<file path="config.mk">
export PLATFORM = asap7
export DESIGN_NAME = mac_window_stream
export DESIGN_NICKNAME = d
export VERILOG_FILES = /design/src/rtl/mac_window_stream.sv
export SDC_FILE = /design/constraint.sdc
export NUM_CORES = 1
export LEC_CHECK = 0
export BUFFER_PORTS_ARGS = -buffer_cell BUFx4_ASAP7_75t_R
export CAP_MARGIN = 20
export CORE_ASPECT_RATIO = 0.5
export CORE_UTILIZATION = 30
export CORNER = BC
export DETAILED_ROUTE_END_ITERATION = 16
export MAX_ROUTING_LAYER = M5
export SLEW_MARGIN = 0
export SYNTH_ARGS = -nofsm -noshare
export SYNTH_HDL_FRONTEND = slang
export SYNTH_SLANG_ARGS = --single-unit
export TNS_END_PERCENT = 50
</file>
<file path="constraint.sdc">
# times in ps, capacitances in fF
create_clock -name clk -period 765 [get_ports clk]
set_input_delay 38.25 -clock clk [delete_from_list [all_inputs] [get_ports clk]]
set_output_delay 38.25 -clock clk [all_outputs]
set_load 1 [all_outputs]
</file>
<file path="src/rtl/mac_window_stream.sv">
// Sliding-window multiply/accumulate stream unit: oldest two samples multiplied,
// remaining window samples combined per mode, result registered with wrap/saturate.
module mac_window_stream #(
  parameter int DW  = 8,
  parameter int OW  = 8,
  parameter int WIN = 3,
  parameter int SAT = 0
) (
  input  logic          clk,
  input  logic          rst_n,
  input  logic          validi,
  input  logic [DW-1:0] data_in,
  input  logic [1:0]    mode,
  input  logic          acc_clr,
  output logic          valido,
  output logic [OW-1:0] data_out,
  output logic          ovf
);

  localparam int CW = $clog2(WIN + 1);
  localparam int IW = 2 * DW + $clog2(WIN) + OW + 2;

  typedef enum logic [1:0] {
    MODE_ADD = 2'd0,
    MODE_SUB = 2'd1,
    MODE_ACC = 2'd2,
    MODE_MUL = 2'd3
  } mode_e;

  // Only WIN-1 samples are stored; the newest window sample is data_in itself.
  logic [DW-1:0] sr_q [WIN-1];
  logic [CW-1:0] cnt_q;
  logic [OW-1:0] acc_q;

  logic [DW-1:0] win [WIN];
  logic [IW-1:0] prod;
  logic [IW-1:0] sum;
  logic [IW-1:0] acc_term;
  logic [IW-1:0] r;
  logic          fire;
  logic          neg;
  logic          ovf_c;
  logic [OW-1:0] res;

  always_comb begin
    for (int unsigned i = 0; i < WIN - 1; i++) begin
      win[i] = sr_q[i];
    end
    win[WIN-1] = data_in;
  end

  assign fire = validi && (cnt_q >= CW'(WIN - 1));

  // Unsigned modular arithmetic in a width wide enough that the top bit is a true sign.
  always_comb begin
    prod     = IW'(win[0]) * IW'(win[1]);
    sum      = '0;
    for (int unsigned i = 2; i < WIN; i++) begin
      sum = sum + IW'(win[i]);
    end
    acc_term = acc_clr ? '0 : IW'(acc_q);
    r        = prod;
    case (mode_e'(mode))
      MODE_ADD: r = prod + sum;
      MODE_SUB: r = prod - sum;
      MODE_ACC: r = acc_term + prod + sum;
      MODE_MUL: r = prod;
      default:  r = prod;
    endcase
    neg   = r[IW-1];
    ovf_c = neg | (|r[IW-2:OW]);
    res   = r[OW-1:0];
    if (ovf_c && (SAT != 0)) begin
      res = neg ? '0 : '1;
    end
  end

  always_ff @(posedge clk or negedge rst_n) begin
    if (!rst_n) begin
      for (int unsigned i = 0; i < WIN - 1; i++) begin
        sr_q[i] <= '0;
      end
      cnt_q    <= '0;
      acc_q    <= '0;
      valido   <= 1'b0;
      data_out <= '0;
      ovf      <= 1'b0;
    end else begin
      if (validi) begin
        for (int unsigned i = 0; i < WIN - 2; i++) begin
          sr_q[i] <= sr_q[i+1];
        end
        sr_q[WIN-2] <= data_in;
        cnt_q       <= (cnt_q == CW'(WIN)) ? cnt_q : cnt_q + 1'b1;
      end else begin
        cnt_q <= '0;
      end

      valido <= fire;
      if (fire) begin
        data_out <= res;
        ovf      <= ovf_c;
      end

      if (fire && (mode_e'(mode) == MODE_ACC)) begin
        acc_q <= res;
      end else if (acc_clr) begin
        acc_q <= '0;
      end
    end
  end

endmodule
</file>
## Word-level counts from Yosys, hierarchy flattened

Index checks and enable logic that the tools add are counted.

| operators by class | value |
|---|---|
| add/sub/neg operators | 5 |
| $mul | 1 |
| divide/modulo/power cells | 0 |
| order comparisons | 1 |
| eq/ne operators | 5 |
| shift operators | 0 |
| muxes and demuxes | 6 |
| bitwise operators | 1 |
| reductions and logical operators | 5 |

Operators by type and width:

| operator | count |
|---|---|
| 28-bit one-hot mux with 4 select lines | 1 |
| 8-bit two-way mux | 3 |
| 19-bit OR reduction | 1 |
| 17-bit by 8-bit adder with 18-bit output | 1 |
| 16-bit by 8-bit adder with 17-bit output | 1 |
| 8-bit by 16-bit adder with 17-bit output | 1 |
| 16-bit by 8-bit subtractor with 17-bit output | 1 |
| 8-bit by 8-bit multiplier with 16-bit output | 1 |
| 2-bit == test, second input constant | 3 |
| 2-bit two-way mux | 2 |
| 2-bit by 1-bit adder with 2-bit output, second input constant | 1 |
| 2-bit by 1-bit == test with 1-bit output, second input constant | 1 |
| 2-bit greater-or-equal comparator, second input constant | 1 |
| 1-bit logical AND | 2 |
| 2-bit zero test | 1 |
| 2-bit != test, second input constant | 1 |
| 2-bit nonzero test | 1 |
| 1-bit bitwise OR | 1 |

| storage, ports and cells | value |
|---|---|
| register bits after elaboration | 36 |
| bits in latches | 0 |
| RAM bits | 0 |
| bits in read-only memories | 0 |
| output and inout bits | 10 |
| logic and storage cells | 31 |
| memories | 0 |

## Longest topological paths before layout

Gate-level depths: netlist of the first run.

| logic depth | value |
|---|---|
| word-level depth | 6 |
| mapped depth | 25 |
| depth with buffers taken out | 24 |

## Least setup slack after synthesis of the first run

Ideal clock, no wire load.

| timing path | value |
|---|---|
| kind | reg2reg |
| start | register sr_q[9] in the netlist's numbering |
| end | register ovf |
| library setup time | 14.7 ps |
| arrival time | 650.0 ps |
| data required time | 750.3 ps |
| path slack | 100.3 ps |
| cell stages (with the launch flop) | 23 |
| cells stage by stage | DFFASRHQNx1 -> BUFx2 -> OR4x1 -> INVx1 -> FAx1 -> XOR2x2 -> FAx1 -> INVx1 -> FAx1 -> FAx1 -> FAx1 -> FAx1 -> INVx1 -> FAx1 -> MAJx2 -> MAJx2 -> NAND2x1 -> OR2x2 -> OA21x2 -> OA22x2 -> OR3x1 -> OA22x2 -> OA31x2 |

| on the way | value |
|---|---|
| longest elaborated chain between the ends | 6 |
| elaborated cells on any way between the ends | 8 |
| those cells by class | add/sub: 4; mul: 1; mux: 1; bitwise: 1; reduce/logical: 1 |

RTL lines:

| what | line | RTL |
|---|---|---|
| from (decl) | 31 | `logic [DW-1:0] sr_q [WIN-1];` |
| from (signal, indexed assignment) | 91 | `sr_q[i] <= sr_q[i+1];` |
| from (signal, indexed assignment) | 93 | `sr_q[WIN-2] <= data_in;` |
| 8-bit by 8-bit multiplier with 16-bit output * | 56 | `prod = IW'(win[0]) * IW'(win[1]);` |
| 8-bit by 16-bit adder with 17-bit output | 66 | `MODE_ACC: r = acc_term + prod + sum;` |
| 17-bit by 8-bit adder with 18-bit output | 66 |  |
| 28-bit one-hot mux with 4 select lines * | 63 | `case (mode_e'(mode))` |
| 19-bit OR reduction | 71 | `ovf_c = neg \| (\|r[IW-2:OW]);` |
| 1-bit bitwise OR * | 71 |  |
| to (signal assigned) | 102 | `ovf <= ovf_c;` |
| to (decl) | 17 | `output logic ovf` |

Every way passes the cells marked *; elsewhere a longest branch is shown, timed or not.
A chain may end at the register's enable or synchronous reset.

## Final worst setup path of the first run

| timing path | value |
|---|---|
| start | register sr_q[8] in the netlist's numbering |
| end | register ovf |

The elaborated chain is that of the path after synthesis.

==> out/metrics.json, run 1 <==
{
  "power": {
    "static_leakage_nw": 47.10,
    "design_power_total_w": 0.001198,
    "power.density_nw_per_um2": 15770,
    "vdd_drop_max_v": 0.004002
  },
  "clocking": {
    "clkTransAtPathRegs_ps": 12,
    "clockRootBuffer": "BUFx8_ASAP7_75t_R",
    "cts_tree": "built",
    "numClockSinks": 36,
    "ctsResizeCount": 0,
    "cts_max_path_buffers": 2,
    "cts_buffers": 5,
    "clk-insertion-delay-late_ps": 37,
    "hold_buffers": 0,
    "cts.htree.levels": 2,
    "cts_post_setup_buffers_inserted": 0
  },
  "outcome": {
    "outcome": "completed"
  },
  "detailed_routing": {
    "total_wirelength_mm": 1.286,
    "ant_nets": 0,
    "drt_pre_antenna_iters": 4,
    "avgRoutedWirePerCell_um": 1.842,
    "detail_route.drc_violations": 0,
    "via_count": 4624,
    "detail_route.iter0.violations": 44,
    "route.detailed.vias_per_inst": 6.625
  },
  "floorplan": {
    "die_width_um": 23.74,
    "starting_utilization_of_the_core_area_pct": 31.02,
    "floorplan.rows": 39,
    "die-area_um2": 305.6,
    "boundaryPins": 24,
    "placeableCoreArea_um2": 228.6,
    "die_y_um": 12.87
  },
  "synth": {
    "yosysTopAreaCellShare_pct": 19.25,
    "synth_ff_type": "DFFASRHQNx1_ASAP7_75t_R",
    "syn-cell-area_um2": 70.90,
    "synth.yosys.seq_area_share_pct": 19.25,
    "synth_top_cells_by_area": "DFFASRHQNx1_ASAP7_75t_R 19%, FAx1_ASAP7_75t_R 18%, NOR2x1_ASAP7_75t_R 10%, XNOR2x2_ASAP7_75t_R 6.8%, INVx1_ASAP7_75t_R 6.2%",
    "asyncSetResetFlopFracSynth_pct": 100.0,
    "synth_area_leader_cell": "DFFASRHQNx1_ASAP7_75t_R",
    "ys_seq_elements": 36,
    "yosys.cell_count.top_type": "INVx1_ASAP7_75t_R",
    "netlist-cell-type-count": 45,
    "synth.cells.most_frequent": "100 x INVx1_ASAP7_75t_R, 81 x NOR2x1_ASAP7_75t_R, 61 x FAx1_ASAP7_75t_R, 36 x DFFASRHQNx1_ASAP7_75t_R, 31 x AO21x1_ASAP7_75t_R",
    "yosys_warnings": 1,
    "syn-instance-count": 580,
    "avg_cell_area_syn_um2": 0.1222
  },
  "worst_setup_path": {
    "setup.worst_path.start_class": "flip-flop",
    "worst_setup_path_end_kind": "flip-flop",
    "cp.arrival_ps": 710,
    "crit_required_ps": 788,
    "timing_worst_setup_path_type": "reg2reg",
    "worst-path-max-fanout": 12
  },
  "hold_path": {
    "holdCritPathClass": "in2async"
  },
  "placed_design": {
    "detailedPlacementHpwl_mm": 1.016,
    "finalWeightedCongestion": 0.6185,
    "postPlaceCellArea_um2": 74.80,
    "port-buffer-count": 23,
    "place_worst_setup_slack_ps": 82.57
  },
  "timing": {
    "finalCritPeriodShare_pct": 89.71,
    "hold_slack_ps": 10.42,
    "number_of_failing_hold_endpoints_at_the_final_stage": 0,
    "finalMaxSlewViolations": 0,
    "clock-skew-final_ps": 1.429,
    "fin_tns_setup_ps": 0,
    "clock.fmax_ghz": 1.457,
    "final_critical_path_setup_slack_ps": 78.69,
    "grt_setup_unrepaired": "no",
    "timing.final.setup_violations": 0,
    "timing.max_slew.rel_slack_pct": 58.65,
    "worst_pin_slew_ps": 132.3,
    "min_period_ps": 686.3
  },
  "final_layout": {
    "final_nets": 694,
    "antenna_diodes": 0,
    "drive_above_1_share_pct": 29.68,
    "post-route-cell-area_um2": 76.01,
    "area_growth_syn_to_layout_pct": 7.196
  },
  "global_routing": {
    "grt_pass1_vias": 4446,
    "grt.overflow.total": 0,
    "grt_pass1_wl_mm": 2.148,
    "grt_max_degree": 37,
    "grt_resource_usage_total_pct": 6.996
  },
  "flow_run": {
    "drv_cap": 0
  }
}
-- stage by stage --
stage / util, % / cells
3_3_place_gp: 32.72 / 690
3_5_place_dp: 32.72 / 690
6_report: 33.25 / 698
4_1_cts: 33.25 / 698
5_1_grt: 33.25 / 698
2_1_floorplan: - / 615
-- power by group --
part	switching (W)	internal (W)
clock	0.0000272	0.0000379
combinational	0.000508	0.000539
sequential	0.0000122	0.0000739
-- logic make-up after synthesis --
kind of cell,count (synthesis),synth area share (%)
AND/OR/NAND/NOR,194,24.82
buffers and inverters,135,10.47
AO/OA/AOI/OAI,88,13.82
adder cells (fa/ha/maj),79,20.89
XOR/XNOR,47,10.69
flip-flops,36,19.25
other,1,0.06169
-- cell usage in the layout (no fill, tap or decap), types with 4 or more instances in the layout --
master	Yosys	layout
AND3x1_ASAP7_75t_R	5	5
BUFx4_ASAP7_75t_R	1	23
XOR2x2_ASAP7_75t_R	14	14
INVx1_ASAP7_75t_R	100	100
AOI211x1_ASAP7_75t_R	4	4
OR2x2_ASAP7_75t_R	22	22
OAI21x1_ASAP7_75t_R	11	11
FAx1_ASAP7_75t_R	61	61
AO21x1_ASAP7_75t_R	31	31
OR3x1_ASAP7_75t_R	12	12
BUFx8_ASAP7_75t_R	0	6
MAJx2_ASAP7_75t_R	18	18
TIEHIx1_ASAP7_75t_R	1	36
AND2x2_ASAP7_75t_R	27	27
DFFASRHQNx1_ASAP7_75t_R	36	36
OA21x2_ASAP7_75t_R	12	12
NAND2x1_ASAP7_75t_R	23	23
AOI21x1_ASAP7_75t_R	10	10
BUFx3_ASAP7_75t_R	1	9
OA211x2_ASAP7_75t_R	11	11
OR4x1_ASAP7_75t_R	12	12
XNOR2x2_ASAP7_75t_R	30	30
NOR2x1_ASAP7_75t_R	81	81
-- worst paths after layout --
path                                 start          end  slack [ps]  cells after the start
worst min-delay path                 rst_n     sr_q[15]          10                      1
min in group clk                data_in[0]      sr_q[0]          23                      2
worst max register to register     sr_q[8]          ovf          79                     21
worst max-delay path               sr_q[8]          ovf          79                     21
max in group asynchronous            rst_n  data_out[3]         731                      1
worst min register to register    cnt_q[0]     cnt_q[1]          38                      1
-- sequential cells by signal, indices dropped and copies added (netlist names) --
| register | flops |
|---|---|
| sr_q | 16 |
| valido | 1 |
| cnt_q | 2 |
| data_out | 8 |
| ovf | 1 |
| acc_q | 8 |
-- worst max-delay path, cell delays in order (launching register included) --
cell                     delay [ps]
DFFASRHQNx1_ASAP7_75t_R          39
BUFx3_ASAP7_75t_R                25
OR4x1_ASAP7_75t_R                29
INVx1_ASAP7_75t_R                11
FAx1_ASAP7_75t_R                 49
XOR2x2_ASAP7_75t_R               31
FAx1_ASAP7_75t_R                 50
INVx1_ASAP7_75t_R                17
FAx1_ASAP7_75t_R                100
FAx1_ASAP7_75t_R                 77
FAx1_ASAP7_75t_R                 38
MAJx2_ASAP7_75t_R                27
FAx1_ASAP7_75t_R                 21
MAJx2_ASAP7_75t_R                28
MAJx2_ASAP7_75t_R                21
NAND2x1_ASAP7_75t_R               9
OR2x2_ASAP7_75t_R                18
OA21x2_ASAP7_75t_R               16
OA22x2_ASAP7_75t_R               16
OR3x1_ASAP7_75t_R                11
OA22x2_ASAP7_75t_R               17
OA31x2_ASAP7_75t_R               18
-- cell type report --
cell class | instances | area, um2
clock inverter | 1 | 0.08748
clock buffer | 7 | 1.123
sequential | 36 | 13.65
fill | 1103 | 152.6
tap | 78 | 2.274
inverter | 100 | 4.374
tie | 36 | 1.575
multi-input combinational | 408 | 49.79
timing repair buffer | 32 | 3.135
-- per-layer routing --
| metal | global-route usage (%) | vias to the layer above | wire length (um) |
|---|---|---|---|
| M6 | - | 0 | 0 |
| M7 | - | - | 0 |
| M1 | - | 1712 | - |
| M4 | 1.194 | 27 | 75 |
| M3 | 10.98 | 153 | 650 |
| M5 | 0.8799 | 0 | 20 |
| M2 | 12.98 | 2732 | 539 |
Power figures use the tool's default switching activity.
==> run 2, diff against run 1 <==
--- a/config.mk
+++ b/config.mk
@@ -12,6 +12,7 @@
 export CORNER = BC
 export DETAILED_ROUTE_END_ITERATION = 16
 export MAX_ROUTING_LAYER = M5
+export PLACE_DENSITY_LB_ADDON = 0.25
 export SLEW_MARGIN = 0
 export SYNTH_ARGS = -nofsm -noshare
 export SYNTH_HDL_FRONTEND = slang
==> out/metrics.json, run 2 (synthesized netlist as in run 1, its figures left out) <==
{
  "outcome": {
    "outcome": "completed"
  },
  "power": {
    "switching_power_w": 0.0005493,
    "clkPwrFrac_pct": 5.6,
    "switching_share_pct": 45.64,
    "p_seq_share_pct": 7.2,
    "power.internal_w": 0.0006542,
    "power.density_nw_per_um2": 15830,
    "static_leakage_nw": 47.14,
    "design_power_total_w": 0.001204,
    "share_comb_of_total_power_pct": 87.2,
    "vdd_drop_max_v": 0.004508
  },
  "global_routing": {
    "grt_pass1_wl_mm": 2.193,
    "grt.overflow.total": 0,
    "grt_pass1_vias": 4444,
    "grt_resource_usage_total_pct": 7.212,
    "grt_max_degree": 37
  },
  "timing": {
    "timing.max_slew.rel_slack_pct": 58.24,
    "fin_tns_setup_ps": 0,
    "worst_pin_slew_ps": 133.6,
    "finalCritPeriodShare_pct": 89.93,
    "finalMaxSlewViolations": 0,
    "timing.final.setup_violations": 0,
    "grt_setup_unrepaired": "no",
    "final_critical_path_setup_slack_ps": 77.01,
    "min_period_ps": 688.0,
    "clock-skew-final_ps": 1.683,
    "number_of_failing_hold_endpoints_at_the_final_stage": 0,
    "clock.fmax_ghz": 1.454
  },
  "detailed_routing": {
    "m4WireLength_um": 46,
    "drt_pre_antenna_iters": 3,
    "avgRoutedWirePerCell_um": 1.930,
    "route.detailed.vias_per_inst": 6.604,
    "wirelength_m2_um": 605,
    "via_count": 4603,
    "m3_wirelength_um": 672,
    "detail_route.drc_violations": 0,
    "detail_route.iter0.violations": 79,
    "ant_nets": 0,
    "total_wirelength_mm": 1.345
  },
  "clocking": {
    "cts_max_path_buffers": 2,
    "hold_buffers": 0,
    "clockRootBuffer": "BUFx8_ASAP7_75t_R",
    "cts.htree.levels": 2,
    "cts_buffers": 5,
    "clk-insertion-delay-late_ps": 38,
    "clkTransAtPathRegs_ps": 12,
    "numClockSinks": 36,
    "cts_tree": "built",
    "cts_post_setup_buffers_inserted": 0,
    "ctsResizeCount": 0
  },
  "placed_design": {
    "place_worst_setup_slack_ps": 80.82,
    "detailedPlacementHpwl_mm": 1.061,
    "dpl.cell_count": 690,
    "finalWeightedCongestion": 0.5966,
    "port-buffer-count": 23
  },
  "final_layout": {
    "instances_no_fill": 697,
    "drive_above_1_share_pct": 29.56,
    "layout.cells.most_common_list": "100 x INVx1_ASAP7_75t_R, 81 x NOR2x1_ASAP7_75t_R, 61 x FAx1_ASAP7_75t_R",
    "final_nets": 694,
    "area_growth_syn_to_layout_pct": 7.217,
    "final_core_utilization_pct": 33.26,
    "largest-register": "sr_q",
    "largest_register_ff_count": 16,
    "largestRegisters": "sr_q: 16 flops, acc_q: 8 flops, data_out: 8 flops",
    "antenna_diodes": 0,
    "mostFrequentLayoutCell": "INVx1_ASAP7_75t_R"
  },
  "worst_setup_path": {
    "worst-path-max-fanout": 12,
    "r2r_start": "sr_q[0]",
    "timing_worst_setup_path_type": "reg2reg",
    "reg_to_reg_critical_path_endpoint": "ovf",
    "worst_setup_path_startpoint": "sr_q[0]",
    "r2r_cells": 19,
    "rrSetupSlack_ps": 77,
    "critPathCapture": "ovf",
    "worst_setup_path_end_kind": "flip-flop",
    "crit_required_ps": 788,
    "setup.worst_path.start_class": "flip-flop",
    "cp.arrival_ps": 711
  },
  "floorplan": {
    "boundaryPins": 24,
    "die_width_um": 23.74,
    "die-area_um2": 305.6,
    "placeableCoreArea_um2": 228.6,
    "die_y_um": 12.87,
    "floorplan.rows": 39,
    "starting_utilization_of_the_core_area_pct": 31.02
  },
  "hold_path": {
    "holdCritPathClass": "in2async"
  },
  "flow_run": {
    "drv_cap": 0
  }
}
==> run 2: how the worst min path moves through the flow <==
stage                    end  slack (ps)  depth (start not counted)
floorplan           acc_q[0]          21                          0
global placement    cnt_q[1]          38                          1
detailed placement  cnt_q[1]          39                          1
CTS                  sr_q[5]          13                          1
global route         sr_q[5]          10                          1
finish              sr_q[14]          11                          1
==> run 2: per-stage QoR <==
stage	cell area [um2]	hold WS (ps)
2_1_floorplan	72.43	21.35
3_3_place_gp	74.80	38.33
4_1_cts	76.02	12.83
3_5_place_dp	74.80	38.59
5_1_grt	76.02	9.744
6_report	76.02	10.86
==> run 2: power by group through the flow <==
stage | sequential, W | combinational [W] | clock, W
2_1_floorplan | 0.0000802 | 0.000959 | 0
3_3_place_gp | 0.0000881 | 0.00105 | 0
3_5_place_dp | 0.0000882 | 0.00105 | 0
4_1_cts | 0.0000869 | 0.00105 | 0.0000689
5_1_grt | 0.0000877 | 0.00110 | 0.0000708
6_report | 0.0000867 | 0.00105 | 0.0000673
==> run 2: final cells by class <==
| class | count | area [um2] |
|---|---|---|
| Fill cell | 1143 | 152.6 |
| Multi-Input combinational cell | 408 | 49.79 |
| Sequential cell | 36 | 13.65 |
| Inverter | 100 | 4.374 |
| Timing Repair Buffer | 32 | 3.135 |
| Tap cell | 78 | 2.274 |
| Tie cell | 36 | 1.575 |
| Clock buffer | 7 | 1.225 |
==> run 2: metal layers <==
layer	share of wire (%)	GRT usage, %
M4	3.4	0.9910
M6	0	-
M2	45	13.71
M3	50	11.35
M7	0	-
M5	1.6	0.7446
==> run 2: critical path, stage by stage, from the launching register on <==
cell and delay [ps]:
DFFASRHQNx1_ASAP7_75t_R 76, NOR2x1_ASAP7_75t_R 25, FAx1_ASAP7_75t_R 54, XOR2x2_ASAP7_75t_R 32, FAx1_ASAP7_75t_R 49, INVx1_ASAP7_75t_R 17, FAx1_ASAP7_75t_R 99, FAx1_ASAP7_75t_R 77
FAx1_ASAP7_75t_R 38, MAJx2_ASAP7_75t_R 27, FAx1_ASAP7_75t_R 21, MAJx2_ASAP7_75t_R 28, MAJx2_ASAP7_75t_R 21, NAND2x1_ASAP7_75t_R 9, OR2x2_ASAP7_75t_R 19, OA21x2_ASAP7_75t_R 16
OA22x2_ASAP7_75t_R 16, OR3x1_ASAP7_75t_R 11, OA22x2_ASAP7_75t_R 17, OA31x2_ASAP7_75t_R 18
